<file path="src/rtl/display_scan_controller.sv">
// display_scan_controller
//
// Drives one shared Standard_7448 BCD-to-7-segment decoder across NUM_DIGITS
// multiplexed common-cathode digits. It scans from the most significant digit
// down to digit 0. The displayed value is double-buffered, so a new value only
// takes effect at a frame boundary.
//
// Other features:
//   - power-on lamp test
//   - leading-zero blanking through the decoder's RBI pin
//   - a dead gap at the start of every digit slot, to stop ghosting
//   - per-digit blinking
//   - invalid BCD digits shown dark
//
// Ports:
//   clk          system clock, rising edge
//   rst_n        asynchronous active-low reset
//   digits_in    BCD value, nibble k = digit k (digit 0 least significant)
//   load         one-cycle strobe that captures digits_in
//   blink_mask   bit k = 1 makes digit k blink
//   lz_blank_en  enables leading-zero blanking
//   lamp_test    level, forces LT while high
//   blank        level, forces the display dark (does not suppress LT)
//   data         BCD nibble to the 7448
//   LT, RBI, BI  7448 lamp-test / ripple-blank-in / blanking-in, active-high
//   digit_sel    one-hot digit enable, active-high, all zero during the dead gap
//   frame_start  one-cycle pulse on the first cycle of each frame
//   busy         a loaded value is waiting for the next frame boundary
//
// All outputs are registered. Each clock edge registers the outputs for the
// slot position held in the counters at that edge. Level inputs therefore
// reach the outputs one cycle after they change.

module display_scan_controller #(
    parameter int NUM_DIGITS   = 4,
    parameter int SCAN_DIV     = 1000,
    parameter int DEAD         = 16,
    parameter int LT_FRAMES    = 50,
    parameter int BLINK_FRAMES = 64
) (
    input  logic                    clk,
    input  logic                    rst_n,
    input  logic [4*NUM_DIGITS-1:0] digits_in,
    input  logic                    load,
    input  logic [NUM_DIGITS-1:0]   blink_mask,
    input  logic                    lz_blank_en,
    input  logic                    lamp_test,
    input  logic                    blank,
    output logic [3:0]              data,
    output logic                    LT,
    output logic                    RBI,
    output logic                    BI,
    output logic [NUM_DIGITS-1:0]   digit_sel,
    output logic                    frame_start,
    output logic                    busy
);

    localparam int CW = (SCAN_DIV > 1) ? $clog2(SCAN_DIV) : 1;
    localparam int IW = (NUM_DIGITS > 1) ? $clog2(NUM_DIGITS) : 1;
    localparam int FW = $clog2(LT_FRAMES + 1);
    localparam int BW = $clog2(BLINK_FRAMES + 1);

    typedef enum logic {
        POWER_TEST,
        SCAN
    } state_t;

    state_t state, state_next;

    logic [CW-1:0]           slot_cnt;
    logic [IW-1:0]           idx;
    logic [FW-1:0]           lt_cnt;
    logic [BW-1:0]           blink_cnt;
    logic                    blink_off;
    logic [4*NUM_DIGITS-1:0] shadow;
    logic [4*NUM_DIGITS-1:0] active;

    logic                    boundary;
    logic                    frame_end;
    logic [4*NUM_DIGITS-1:0] frame_value;
    logic [3:0]              nibble;
    logic                    upper_zero;
    logic                    visible;
    logic                    lt_now;
    logic [NUM_DIGITS-1:0]   sel_next;
    logic                    rbi_next;
    logic                    bi_next;

    assign boundary  = (slot_cnt == '0) && (idx == IW'(NUM_DIGITS - 1));
    assign frame_end = (slot_cnt == CW'(SCAN_DIV - 1)) && (idx == '0);

    // Leave the lamp test on the last cycle of the final test frame, so the
    // next frame boundary is already in SCAN.
    always_comb begin
        state_next = state;
        if ((state == POWER_TEST) && frame_end && (lt_cnt == FW'(LT_FRAMES - 1)))
            state_next = SCAN;
    end

    always_comb begin
        // A load on the boundary cycle bypasses the shadow register, so that
        // frame already shows the new value.
        frame_value = active;
        if (boundary) begin
            if (load)
                frame_value = digits_in;
            else if (busy)
                frame_value = shadow;
        end

        nibble = frame_value[4*int'(idx) +: 4];

        upper_zero = 1'b1;
        for (int k = 0; k < NUM_DIGITS; k++) begin
            if ((k >= int'(idx)) && (frame_value[4*k +: 4] != 4'd0))
                upper_zero = 1'b0;
        end

        visible  = (slot_cnt >= CW'(DEAD));
        lt_now   = (state == POWER_TEST) || lamp_test;
        sel_next = visible ? (NUM_DIGITS'(1) << idx) : '0;
        rbi_next = !lt_now && lz_blank_en && (idx != '0) && upper_zero;

        if (!visible)
            bi_next = 1'b1;
        else if (lt_now)
            bi_next = 1'b0;
        else
            bi_next = blank || (blink_mask[idx] && blink_off) || (nibble > 4'd9);
    end

    always_ff @(posedge clk or negedge rst_n) begin
        if (!rst_n)
            state <= POWER_TEST;
        else
            state <= state_next;
    end

    always_ff @(posedge clk or negedge rst_n) begin
        if (!rst_n) begin
            slot_cnt    <= '0;
            idx         <= IW'(NUM_DIGITS - 1);
            lt_cnt      <= '0;
            blink_cnt   <= '0;
            blink_off   <= 1'b0;
            shadow      <= '0;
            active      <= '0;
            busy        <= 1'b0;
            data        <= 4'd0;
            LT          <= 1'b0;
            RBI         <= 1'b0;
            BI          <= 1'b1;
            digit_sel   <= '0;
            frame_start <= 1'b0;
        end else begin
            if (slot_cnt == CW'(SCAN_DIV - 1)) begin
                slot_cnt <= '0;
                idx      <= (idx == '0) ? IW'(NUM_DIGITS - 1) : idx - 1'b1;
            end else begin
                slot_cnt <= slot_cnt + 1'b1;
            end

            // Frame counters advance on the last cycle of a frame. Their new
            // values are then in place for the next frame's boundary cycle.
            if (frame_end) begin
                if (state == POWER_TEST)
                    lt_cnt <= lt_cnt + 1'b1;
                if (blink_cnt == BW'(BLINK_FRAMES - 1)) begin
                    blink_cnt <= '0;
                    blink_off <= ~blink_off;
                end else begin
                    blink_cnt <= blink_cnt + 1'b1;
                end
            end

            if (load)
                shadow <= digits_in;
            if (boundary) begin
                active <= frame_value;
                busy   <= 1'b0;
            end else if (load) begin
                busy <= 1'b1;
            end

            data        <= nibble;
            LT          <= lt_now;
            RBI         <= rbi_next;
            BI          <= bi_next;
            digit_sel   <= sel_next;
            frame_start <= boundary;
        end
    end

endmodule

</file>
<file path="config.mk">
export PLATFORM = asap7
export DESIGN_NAME = display_scan_controller
export DESIGN_NICKNAME = d
export VERILOG_FILES = /design/src/rtl/display_scan_controller.sv
export SDC_FILE = /design/constraint.sdc
export NUM_CORES = 1
export LEC_CHECK = 0
export BUFFER_PORTS_ARGS = -buffer_cell BUFx3_ASAP7_75t_R
export CORE_MARGIN = 2.5
export CORE_UTILIZATION = 53
export CORNER = WC
export CTS_BUF_LIST = BUFx4_ASAP7_75t_R BUFx8_ASAP7_75t_R BUFx16f_ASAP7_75t_R
export DETAILED_ROUTE_END_ITERATION = 12
export PLACE_DENSITY = 0.74
export SKIP_LAST_GASP = 1
export SYNTH_ARGS = -nofsm -noshare
export SYNTH_HDL_FRONTEND = slang
export SYNTH_SLANG_ARGS = --single-unit
</file>
<file path="constraint.sdc">
# times in ps, capacitances in fF
create_clock -name clk -period 500 [get_ports clk]
set_clock_uncertainty 10 [all_clocks]
set_input_delay 125 -clock clk [delete_from_list [all_inputs] [get_ports clk]]
set_output_delay 125 -clock clk [all_outputs]
set_load 2 [all_outputs]
</file>
### Yosys cells after proc, flatten, opt, wreduce, memory -nomap -nowiden

Index checks and enable logic that the tools add are counted.

| word-level totals | value |
|---|---|
| bits of input ports | 26 |
| output and inout port bits | 13 |
| word-level logic and storage cells | 75 |
| register bits | 72 |

| operators by class | value |
|---|---|
| shifts and indexed selects | 2 |
| eq/ne operators | 4 |
| order comparisons | 6 |
| muxes and demuxes | 17 |
| bitwise operators | 2 |
| reduce and logical (&&, ||, !) cells | 25 |
| add/sub/neg operators | 4 |

Operator list:

| cell | count |
|---|---|
| $mux 16 | 3 |
| $reduce_bool 4->1 | 4 |
| $shiftx 16x5->4 | 1 |
| $logic_and 1x1->1 | 11 |
| $add 10x1->10 const B | 1 |
| $eq 10x10->1 const B | 1 |
| $ge 10x5->1 const B | 1 |
| $logic_not 10->1 | 1 |
| $mux 10 | 1 |
| $mux 1 | 9 |
| $add 7x1->7 const B | 1 |
| $eq 7x6->1 const B | 1 |
| $mux 7 | 1 |
| $add 6x1->6 const B | 1 |
| $eq 6x6->1 const B | 1 |
| $ge 1x2->1 const A | 2 |
| $gt 4x4->1 const B | 1 |
| $mux 4 | 1 |
| $reduce_and 2->1 | 2 |
| $reduce_bool 2->1 | 2 |
| $shl 1x2->4 const A | 1 |
| $logic_or 1x1->1 | 3 |
| $lt 2x3->1 const B | 1 |
| $bmux 1 s2 | 1 |
| 7 further kinds | 8 |

### Logic depth before layout (Yosys ltp)

Gate-level depths: netlist (run 1).

| logic depth | value |
|---|---|
| depth in word-level cells | 10 |
| mapped depth | 12 |
| gate-level depth less buffers | 9 |

### Least setup slack after synthesis (run 1)

OpenSTA, ideal clock, no wires.

| timing path | value |
|---|---|
| path type | reg2reg |
| from | register slot_cnt[7] |
| to | register lt_cnt[5] |
| stages on the path, launching flop included | 9 |
| arrival | 524.8 ps |
| slack | -69.0 ps |
| required time | 455.8 ps |
| clock period less this slack | 569.0 ps |
| path buffers | 1 |
| path through | DFFASRHQNx1 -> OR4x1 -> OR5x1 -> BUFx2 -> OR4x1 -> OR3x1 -> OR2x2 -> NOR2x1 -> XNOR2x2 |

| between the ends | value |
|---|---|
| longest elaborated chain between the ends | 3 |

RTL lines:

| element | line | source |
|---|---|---|
| start: declaration | 70 | `logic [CW-1:0] slot_cnt;` |
| start signal: assignment | 160 | `slot_cnt <= slot_cnt + 1'b1;` |
| $eq 10x10->1 | 90 | `assign frame_end = (slot_cnt == CW'(SCAN_DIV - 1)) && (idx == '0);` |
| $logic_and 1x1->1 | 90 |  |
| $reduce_and 2->1 (no line) | n/a |  |
| end signal: assignment | 167 | `lt_cnt <= lt_cnt + 1'b1;` |
| end: declaration | 72 | `logic [FW-1:0] lt_cnt;` |

No other way between the ends.
A chain may end at the register's enable or synchronous reset.

### Worst setup path after layout (run 1)

| timing path | value |
|---|---|
| from | register slot_cnt[9] |
| to | register lt_cnt[5] |

Same word-level chain as after synthesis.

==> summary.txt, run 1 <==
Status
  • Status: complete, but fails checks
  • Failing checks: negative setup slack

Global route
  • GRT overflow: 0
  • First-pass GRT wire length: 1462 um
  • Gr usage total: 0.05268
  • Largest net degree at the start of global routing: 45
  • Vias in the first global route: 3060

Synth
  • Async set-reset flop share out of synthesis: 1.000
  • Flops & latches, synth: 72
  • Ys flop type: DFFASRHQNx1
  • Cell variety after synth: 38
  • Synthesized area per cell: 0.1691 um2
  • Share of the synthesized area in the top cell type: 0.5509
  • Register area share after synthesis: 0.5509
  • Top post-synthesis cells by area: DFFASRHQNx1 55%, NAND2x1 4.9%, OAI21x1 4.0%
  • Synthesized instance count: 293
  • Synthesized area: 49.54 um2
  • Synthesis Warnings: 1
  • Biggest area consumer among synthesized cells: DFFASRHQNx1

Setup path
  • Reg2reg setup slack: -27 ps
  • CP Data Required Time: 555 ps
  • Kind of critical path: flop to flop
  • Crit end category: flop
  • Startpoint Class: flop
  • Worst path arrival time: 582 ps
  • Worst-path fanout max: 3

Power
  • P per Cell Area: 3165 mW/mm2
  • Power share of the combinational group: 0.101
  • Sw Ratio: 0.2806
  • Net Switching: 0.05629 mW
  • Pleak: 723.4 nW
  • Sequential power share: 0.497
  • Worst ir drop on vdd: 0.001290 V
  • Clock share of power: 0.402
  • Total Power Consumption: 0.2006 mW
  • Internal Power: 0.1436 mW

Place
  • Dpl hpwl: 702.9 um
  • Placer Congestion: 0.5635
  • Port bufs: 38
  • Pre-CTS WS: -30.58 ps

Timing
  • RSZ-0062 raised after global routing: yes
  • Final Max Tran Viols: 0
  • Final WS setup: -26.93 ps
  • Worst-margin pin slew: 217.6 ps
  • Slew margin rel.: 0.3200
  • Final setup fails: 10
  • Fmax: 1898 MHz
  • Min Tclk post-route: 526.9 ps
  • Hold Fails Final Rpt: 0
  • Post-route clock period utilization: 1.054

Finish
  • Area Overhead vs Synth: 27.93%
  • # diodes: 0
  • Share of post-route cells with drive strength above 1: 0.4106
  • Final #Nets: 491

Clock tree
  • Clock Latency Late Sink: 90 ps
  • Root Buffer: BUFx4
  • CTS tree: built
  • H-tree levels: 3
  • Clk slew on worst S/H paths: 34 ps
  • Number of clock sinks: 72
  • Total CTS buffers: 9
  • CTS max path bufs: 2

Worst hold path
  • Hold Path Class: primary input to asynchronous set/reset pin

Drt
  • Final WL: 918 um
  • Drc violations: 0
  • Starting DRT DRC Count: 53
  • Routed vias/inst: 5.950
  • Mean routed wirelength per cell: 1.700 um
  • Drt first pass iters: 4
  • Routed Antenna Nets: 0
  • Vias: 3213

Floorplanning
  • Rows: 35
  • Chip height: 14.67 um
  • Die X-Extent: 14.67 um
  • Core Box Area: 90.83 um2
  • Initial core utilization: 0.5454
  • Die area: 215.2 um2
  • Top Ports: 39

Run
  • Max-Cap Viols: 0
-- power by group through the flow --
stage	registers (mW)	clock network, mW	logic [mW]
6_report	0.0997	0.0806	0.0203
5_1_grt	0.0998	0.0863	0.0216
4_1_cts	0.0998	0.0813	0.0202
3_5_place_dp	0.102	0	0.0202
3_3_place_gp	0.102	0	0.0201
2_1_floorplan	0.102	0	0.0119
-- cells by family (layout without fill, tap and decap cells) --
family,Yosys count,count (layout),share of synthesized area
simple gates,92,93,0.1698
xor+xnor,17,17,0.05503
flops,72,72,0.5509
buf+inv,45,150,0.06180
other cells,1,72,0.0008829
compound gates,66,66,0.1616
-- per-stage QoR --
| step | instances | hold WS [ps] | instance area, um2 | setup TNS (ps) | util |
|---|---|---|---|---|---|
| global route | 540 | 49.09 | 63.38 | -328.2 | 0.6978 |
| detailed placement | 512 | 71.27 | 60.59 | -171.8 | 0.6671 |
| finish | 540 | 46.66 | 63.38 | -175.2 | 0.6978 |
| global placement | 512 | 70.43 | 60.59 | -117.9 | 0.6671 |
| CTS | 531 | 52.29 | 62.56 | -118.7 | 0.6888 |
| floorplan | 364 | 65.96 | 52.72 | -262.4 | - |
-- placed cells by master, fill, tap and decap left out, types with 2 or more instances in the layout --
cell type	n
AO21x1	11
OAI21x1	17
AO31x2	2
NAND2x1	27
INVx2	5
OR4x1	5
NOR2x1	9
XNOR2x2	6
BUFx3	45
AND3x1	5
OAI22x1	10
OA21x2	14
AND2x2	16
BUFx6f	4
BUFx2	53
OR5x1	2
INVx1	29
XOR2x2	11
TIEHIx1	72
OA211x2	5
DFFASRHQNx1	72
OR3x1	12
NAND2x2	2
OR2x2	8
BUFx4	11
-- cell usage after synthesis, types with 2 or more instances --
cell,instances
OR3x1,13
OAI21x1,17
AND3x1,5
BUFx6f,5
OAI22x1,10
OR5x1,2
OA21x2,14
DFFASRHQNx1,72
AND2x2,16
OR2x2,8
XOR2x2,11
NOR2x1,9
OR4x1,5
XNOR2x2,6
BUFx2,7
INVx1,29
AO21x1,11
AO31x2,2
OA211x2,5
NAND2x1,28
-- metal layers --
metal,global-route usage,wire length [um]
M2,0.1108,325
M3,0.1031,458
M4,0.01791,83
M5,0.02671,51
M6,0,0
M7,0,0
-- final cells by class --
cell class	count	area [um2]
fill	474	27.45
sequential	72	27.29
multi-input combinational	176	19.39
timing repair buffer	103	8.500
tie	72	3.149
tap	70	2.041
inverter	31	1.473
clock buffer	12	1.298
clock inverter	4	0.2333
-- worst max-delay path, cell delays in order (launching register included) --
cell and delay (ps):
DFFASRHQNx1 100, BUFx3 39, OR4x1 69, OR5x1 77, OR4x1 63, OR3x1 48
OR2x2 42, NOR2x1 18, XNOR2x2 36
-- final timing paths --
kind / start / endpoint / cells past startpoint
setup / recovery: slot_cnt[9] / lt_cnt[5] / 8
hold / removal: rst_n / blink_cnt[3] / 1
setup reg to reg: slot_cnt[9] / lt_cnt[5] / 8
hold reg to reg: shadow[12] / shadow[12] / 1
max in group asynchronous: rst_n / shadow[9] / 2
min in group clk: digits_in[8] / shadow[8] / 3
-- state kept, by name, indices dropped and copies added, names as in the netlist --
signal / cells
digit_sel: 4
LT: 1
blink_off: 1
idx: 2
frame_start: 1
active: 16
BI: 1
data: 4
shadow: 16
state: 1
busy: 1
slot_cnt: 10
lt_cnt: 6
RBI: 1
blink_cnt: 7
-- timing repair --
action	CTS	global route
endpoints found under the setup margin	10	10
cloned	1	0
setup buffers	2	9
hold buffers	0	0
pin swaps	6	9
gates resized for setup	7	6
Note: power is estimated with default switching activity, not from simulation.
==> inputs of run 2 (changes only) <==
--- a/config.mk
+++ b/config.mk
@@ -12,6 +12,7 @@
 export CTS_BUF_LIST = BUFx4_ASAP7_75t_R BUFx8_ASAP7_75t_R BUFx16f_ASAP7_75t_R
 export DETAILED_ROUTE_END_ITERATION = 12
 export PLACE_DENSITY = 0.74
+export REMOVE_ABC_BUFFERS = 1
 export SKIP_LAST_GASP = 1
 export SYNTH_ARGS = -nofsm -noshare
 export SYNTH_HDL_FRONTEND = slang
==> run 2 against run 1 <==
Net effect:
- the flow still finishes with violations (negative setup slack)
- routed wire length decreased by 0.87%
- first-iteration DRC count increased by 7.5%
- via count increased by 1.8%
- cell count up 0.56%
- fmax shrank 0.11%
- power decreased by 1.4%
- clock power down 2%
- die area unchanged
- worst setup slack lost 0.56 ps
==> summary.txt, run 2 (synthesis results as in run 1) <==
Clock tree
  • Total CTS buffers: 9
  • Root Buffer: BUFx4
  • Clock Latency Late Sink: 91 ps
  • H-tree levels: 3
  • # hold bufs at CTS: 0
  • CTS max path bufs: 2
  • Number of clock sinks: 72
  • Clk slew on worst S/H paths: 34 ps
  • CTS tree: built

Drt
  • Mean routed wirelength per cell: 1.676 um
  • Drt first pass iters: 3
  • Starting DRT DRC Count: 57
  • M3 wire len: 428 um
  • Vias: 3271
  • Routed vias/inst: 6.024
  • Routed Antenna Nets: 0
  • Wl on M2: 351 um
  • M4 wire length: 89 um
  • Drc violations: 0
  • Final WL: 910 um

Finish
  • Share of post-route cells with drive strength above 1: 0.4144
  • Most frequent cells in the layout: 72 x DFFASRHQNx1, 72 x TIEHIx1, 54 x BUFx3
  • Area Overhead vs Synth: 28.90%
  • # diodes: 0
  • Final #Nets: 495
  • Top Registers: active: 16 flops, shadow: 16 flops, slot_cnt: 10 flops
  • Final instance area: 63.86 um2

Timing
  • RSZ-0062 raised after global routing: yes
  • Worst-margin pin slew: 219.8 ps
  • Fin Setup TNS: -159.3 ps
  • Hold Fails Final Rpt: 0
  • Slew margin rel.: 0.3132
  • Min Tclk post-route: 527.5 ps
  • Post-route clock period utilization: 1.055
  • Fin Hold WS: 50.59 ps
  • Final setup fails: 10
  • Fmax: 1896 MHz
  • Final WS setup: -27.49 ps
  • Final Max Tran Viols: 0

Global route
  • Gr usage total: 0.05328
  • First-pass GRT wire length: 1476 um
  • Vias in the first global route: 3099
  • GRT overflow: 0
  • Largest net degree at the start of global routing: 45

Setup path
  • Startpoint Class: flop
  • Worst-path fanout max: 3
  • Worst path arrival time: 578 ps
  • Crit end category: flop
  • Worst Setup SP: slot_cnt[7]
  • CP Data Required Time: 550 ps
  • Reg-to-Reg Start: slot_cnt[7]
  • Kind of critical path: flop to flop

Floorplanning
  • Initial core utilization: 0.5454
  • Rows: 35
  • Core Box Area: 90.83 um2
  • Die X-Extent: 14.67 um
  • Chip height: 14.67 um
  • Top Ports: 39
  • Die area: 215.2 um2

Power
  • Pleak: 743.9 nW
  • Power share of the combinational group: 0.099
  • Internal Power: 0.1406 mW
  • Sequential power share: 0.504
  • Clock share of power: 0.397
  • P per Cell Area: 3099 mW/mm2
  • Net Switching: 0.05655 mW
  • Worst ir drop on vdd: 0.001190 V
  • Sw Ratio: 0.2858

Run
  • Max-Cap Viols: 0

Worst hold path
  • Hold_sp: digits_in[6]
  • Hold Path Class: primary input to flop

Place
  • Area after DPL: 60.81 um2
  • Placer Congestion: 0.5502
  • Dpl hpwl: 695 um
  • Port bufs: 38

Status
  • Failing checks: negative setup slack
  • Status: complete, but fails checks
run 2: area by class of cell:
cell class	count	area, um2
Sequential cell	72	27.29
Fill cell	478	26.97
Multi-Input combinational cell	176	19.39
Timing Repair Buffer	107	9.069
Tie cell	72	3.149
Tap cell	70	2.041
Inverter	31	1.473
Clock buffer	11	1.196
Clock inverter	4	0.2479
run 2: path summary, 6_finish.rpt:
path                                    to  slack [ps]  depth (start not counted)
worst max-delay path             blink_off         -27                          7
worst min-delay path             shadow[6]          51                          3
worst max register to register   blink_off         -27                          7
worst min register to register  shadow[14]          70                          1
max in group asynchronous       shadow[10]         277                          2
min in group asynchronous        lt_cnt[3]          51                          1
run 2: routing by layer:
metal / vias up / part of all wire / track usage
M3: 190 / 0.47 / 0.09902
M7: - / 0 / 0
M5: 0 / 0.044 / 0.02501
M1: 1251 / - / -
M4: 33 / 0.098 / 0.01809
M2: 1797 / 0.39 / 0.1200
M6: 0 / 0 / 0
run 2: timing repair:
| item | CTS | global route |
|---|---|---|
| gates cloned | 1 | 1 |
| setup endpoints to repair | 12 | 14 |
| resized for setup | 9 | 10 |
| setup buffers | 6 | 6 |
| pin swaps | 15 | 9 |
run 2: stage by stage:
step	setup WS (ps)	power, mW	utilization	instances
after floorplan	-126.2	0.1123	-	350
after global placement	-40.21	0.1215	0.6695	515
after detailed placement	-47.68	0.1218	0.6695	515
after CTS	-27.08	0.1988	0.6942	537
after global routing	-39.52	0.2046	0.7031	543
final	-27.49	0.1979	0.7031	543
run 2: critical path, stage by stage, from the launching register on:
cell,delay (ps)
DFFASRHQNx1,98
BUFx3,37
OR4x1,68
OR4x1,68
OR3x1,53
OR4x1,63
OR3x1,49
XOR2x2,50
run 2: power groups by stage:
| stage | logic (mW) | registers (mW) | clock network [mW] |
|---|---|---|---|
| after floorplan | 0.0101 | 0.102 | 0 |
| after global routing | 0.0209 | 0.0998 | 0.0839 |
| after detailed placement | 0.0194 | 0.102 | 0 |
| final | 0.0196 | 0.0997 | 0.0786 |
| after CTS | 0.0195 | 0.0997 | 0.0797 |
| after global placement | 0.0192 | 0.102 | 0 |
==> inputs of run 3 (changes only) <==
--- a/config.mk
+++ b/config.mk
@@ -13,7 +13,8 @@
 export DETAILED_ROUTE_END_ITERATION = 12
 export PLACE_DENSITY = 0.74
 export REMOVE_ABC_BUFFERS = 1
-export SKIP_LAST_GASP = 1
+export SETUP_SLACK_MARGIN = 5.0
+export SKIP_CTS_REPAIR_TIMING = 1
 export SYNTH_ARGS = -nofsm -noshare
 export SYNTH_HDL_FRONTEND = slang
 export SYNTH_SLANG_ARGS = --single-unit
==> run 3 against run 2 <==
Net effect:
- the flow still finishes with violations (negative setup slack)
- sequential share of layout area down 0.39 points
- clock power up 0.5%
- largest power group unchanged
- power up 0.19%
- first-iteration DRC count up 37%
- non-clock buffer count up 7
==> summary.txt, run 3 (synthesis results as in run 1) <==
Floorplanning
  • Die area: 215.2 um2
  • Rows: 35
  • Core Box Area: 90.83 um2
  • Die X-Extent: 14.67 um
  • Top Ports: 39
  • Initial core utilization: 0.5454
  • Chip height: 14.67 um

Setup path
  • Worst path arrival time: 591 ps
  • Kind of critical path: flop to flop
  • CP max stage cell: DFFASRHQNx1
  • Crit end category: flop
  • Crit-path cells: BUFx3, OR4x1, OR5x1, OR4x1, OR3x1, OR2x2, NOR2x1, XNOR2x2
  • Reg-to-Reg Start: slot_cnt[8]
  • R2R depth: 8
  • Crit path max-delay family: simple AND/OR/NAND/NOR gates
  • Max incr delay on CP: 96 ps
  • CP Data Required Time: 554 ps
  • Startpoint Class: flop
  • Reg2reg setup slack: -37 ps
  • Worst-path fanout max: 4
  • CP Buf/Inv Count: 1
  • R2R Path End: lt_cnt[5]
  • CP dominant cell by count: OR4x1

Status
  • Failing checks: negative setup slack
  • Status: complete, but fails checks

Drt
  • Final WL: 917 um
  • Mean routed wirelength per cell: 1.667 um
  • Routed Antenna Nets: 0
  • Drt first pass iters: 3
  • Wl on M2: 348 um
  • Vias: 3356
  • Drc violations: 0
  • M3 wire len: 434 um
  • Starting DRT DRC Count: 78
  • M4 wire length: 94 um
  • Routed vias/inst: 6.102

Power
  • Internal Power: 0.1406 mW
  • Sw Ratio: 0.2871
  • Power share of the combinational group: 0.099
  • P per Cell Area: 3077 mW/mm2
  • Net Switching: 0.05691 mW
  • Sequential power share: 0.503
  • Worst ir drop on vdd: 0.001172 V
  • Clock share of power: 0.398
  • Pleak: 762.4 nW

Finish
  • Final instance area: 64.44 um2
  • Top Registers: active: 16 flops, shadow: 16 flops, slot_cnt: 10 flops
  • Final #Nets: 502
  • # diodes: 0
  • Number of fill cells: 460
  • Area Overhead vs Synth: 30.08%
  • Finished Layout Cells: 550
  • Share of post-route cells with drive strength above 1: 0.4229
  • Fin util: 0.7095
  • Most frequent cells in the layout: 72 x DFFASRHQNx1, 72 x TIEHIx1, 59 x BUFx3

Clock tree
  • H-tree levels: 3
  • Number of clock sinks: 72
  • Clk slew on worst S/H paths: 34 ps
  • CTS max path bufs: 2
  • Root Buffer: BUFx4
  • CTS tree: built
  • Total CTS buffers: 9
  • Clock Latency Late Sink: 92 ps

Timing
  • Min Tclk post-route: 537.2 ps
  • Final Max Tran Viols: 0
  • Hold Fails Final Rpt: 0
  • Worst-margin pin slew: 225.6 ps
  • Fin Setup TNS: -241.7 ps
  • Slew margin rel.: 0.2951
  • Final setup fails: 12
  • Fin Hold WS: 47.40 ps
  • Post-route clock period utilization: 1.074
  • Final WS setup: -37.21 ps
  • RSZ-0062 raised after global routing: yes
  • Fmax: 1861 MHz

Global route
  • GRT overflow: 0
  • Vias in the first global route: 3038
  • Largest net degree at the start of global routing: 45
  • Gr usage total: 0.05199
  • First-pass GRT wire length: 1442 um

Place
  • Port bufs: 38
  • Area after DPL: 60.81 um2
  • Dpl cells: 515
  • Placer Congestion: 0.5502
  • Dpl hpwl: 695 um

Run
  • Max-Cap Viols: 0

Worst hold path
  • Hold Path Class: primary input to asynchronous set/reset pin
==> run 3: cell types whose count changed in the layout (fill, tap and decap cells not counted), sizes merged <==
cell / before / now
BUF: 118 / 125
==> run 3: how the worst max path moves through the flow <==
stage / from / endpoint / cells past startpoint
floorplan: idx[0] / RBI / 9
global placement: slot_cnt[6] / lt_cnt[5] / 8
detailed placement: slot_cnt[6] / lt_cnt[5] / 8
CTS: slot_cnt[6] / lt_cnt[5] / 8
global route: slot_cnt[2] / RBI / 10
finish: slot_cnt[8] / lt_cnt[5] / 8
==> run 3: power by group through the flow <==
stage	Clock, mW	Sequential (mW)	Combinational, mW
floorplan	0	0.102	0.0101
global placement	0	0.102	0.0192
detailed placement	0	0.102	0.0194
CTS	0.0797	0.0997	0.0194
global route	0.0840	0.0998	0.0209
finish	0.0790	0.0997	0.0196
==> run 3: cell type report <==
type / instances / area [um2] / share of cell area
multi-input cells: 176 / 19.39 / 0.3009
flip-flops and latches: 72 / 27.29 / 0.4235
tie cells: 72 / 3.149 / 0.04887
clock buffers: 11 / 1.196 / 0.01855
repair buffers: 114 / 9.652 / 0.1498
well taps: 70 / 2.041 / 0.03167
clock inverters: 4 / 0.2479 / 0.003846
inverters: 31 / 1.473 / 0.02285
==> run 3: per-stage QoR <==
stage               worst slack [ps]  total power [mW]
floorplan                     -126.2            0.1123
global placement              -40.21            0.1215
detailed placement            -47.68            0.1218
CTS                           -51.73            0.1988
global route                  -49.35            0.2047
finish                        -37.21            0.1983
==> run 3: routing by layer <==
| metal | track usage | up-vias | part of all wire |
|---|---|---|---|
| M7 | 0 | - | 0 |
| M6 | 0 | 0 | 0 |
| M5 | 0.02464 | 0 | 0.041 |
| M4 | 0.01717 | 29 | 0.10 |
| M3 | 0.09580 | 199 | 0.47 |
| M2 | 0.1183 | 1863 | 0.38 |
| M1 | - | 1265 | - |
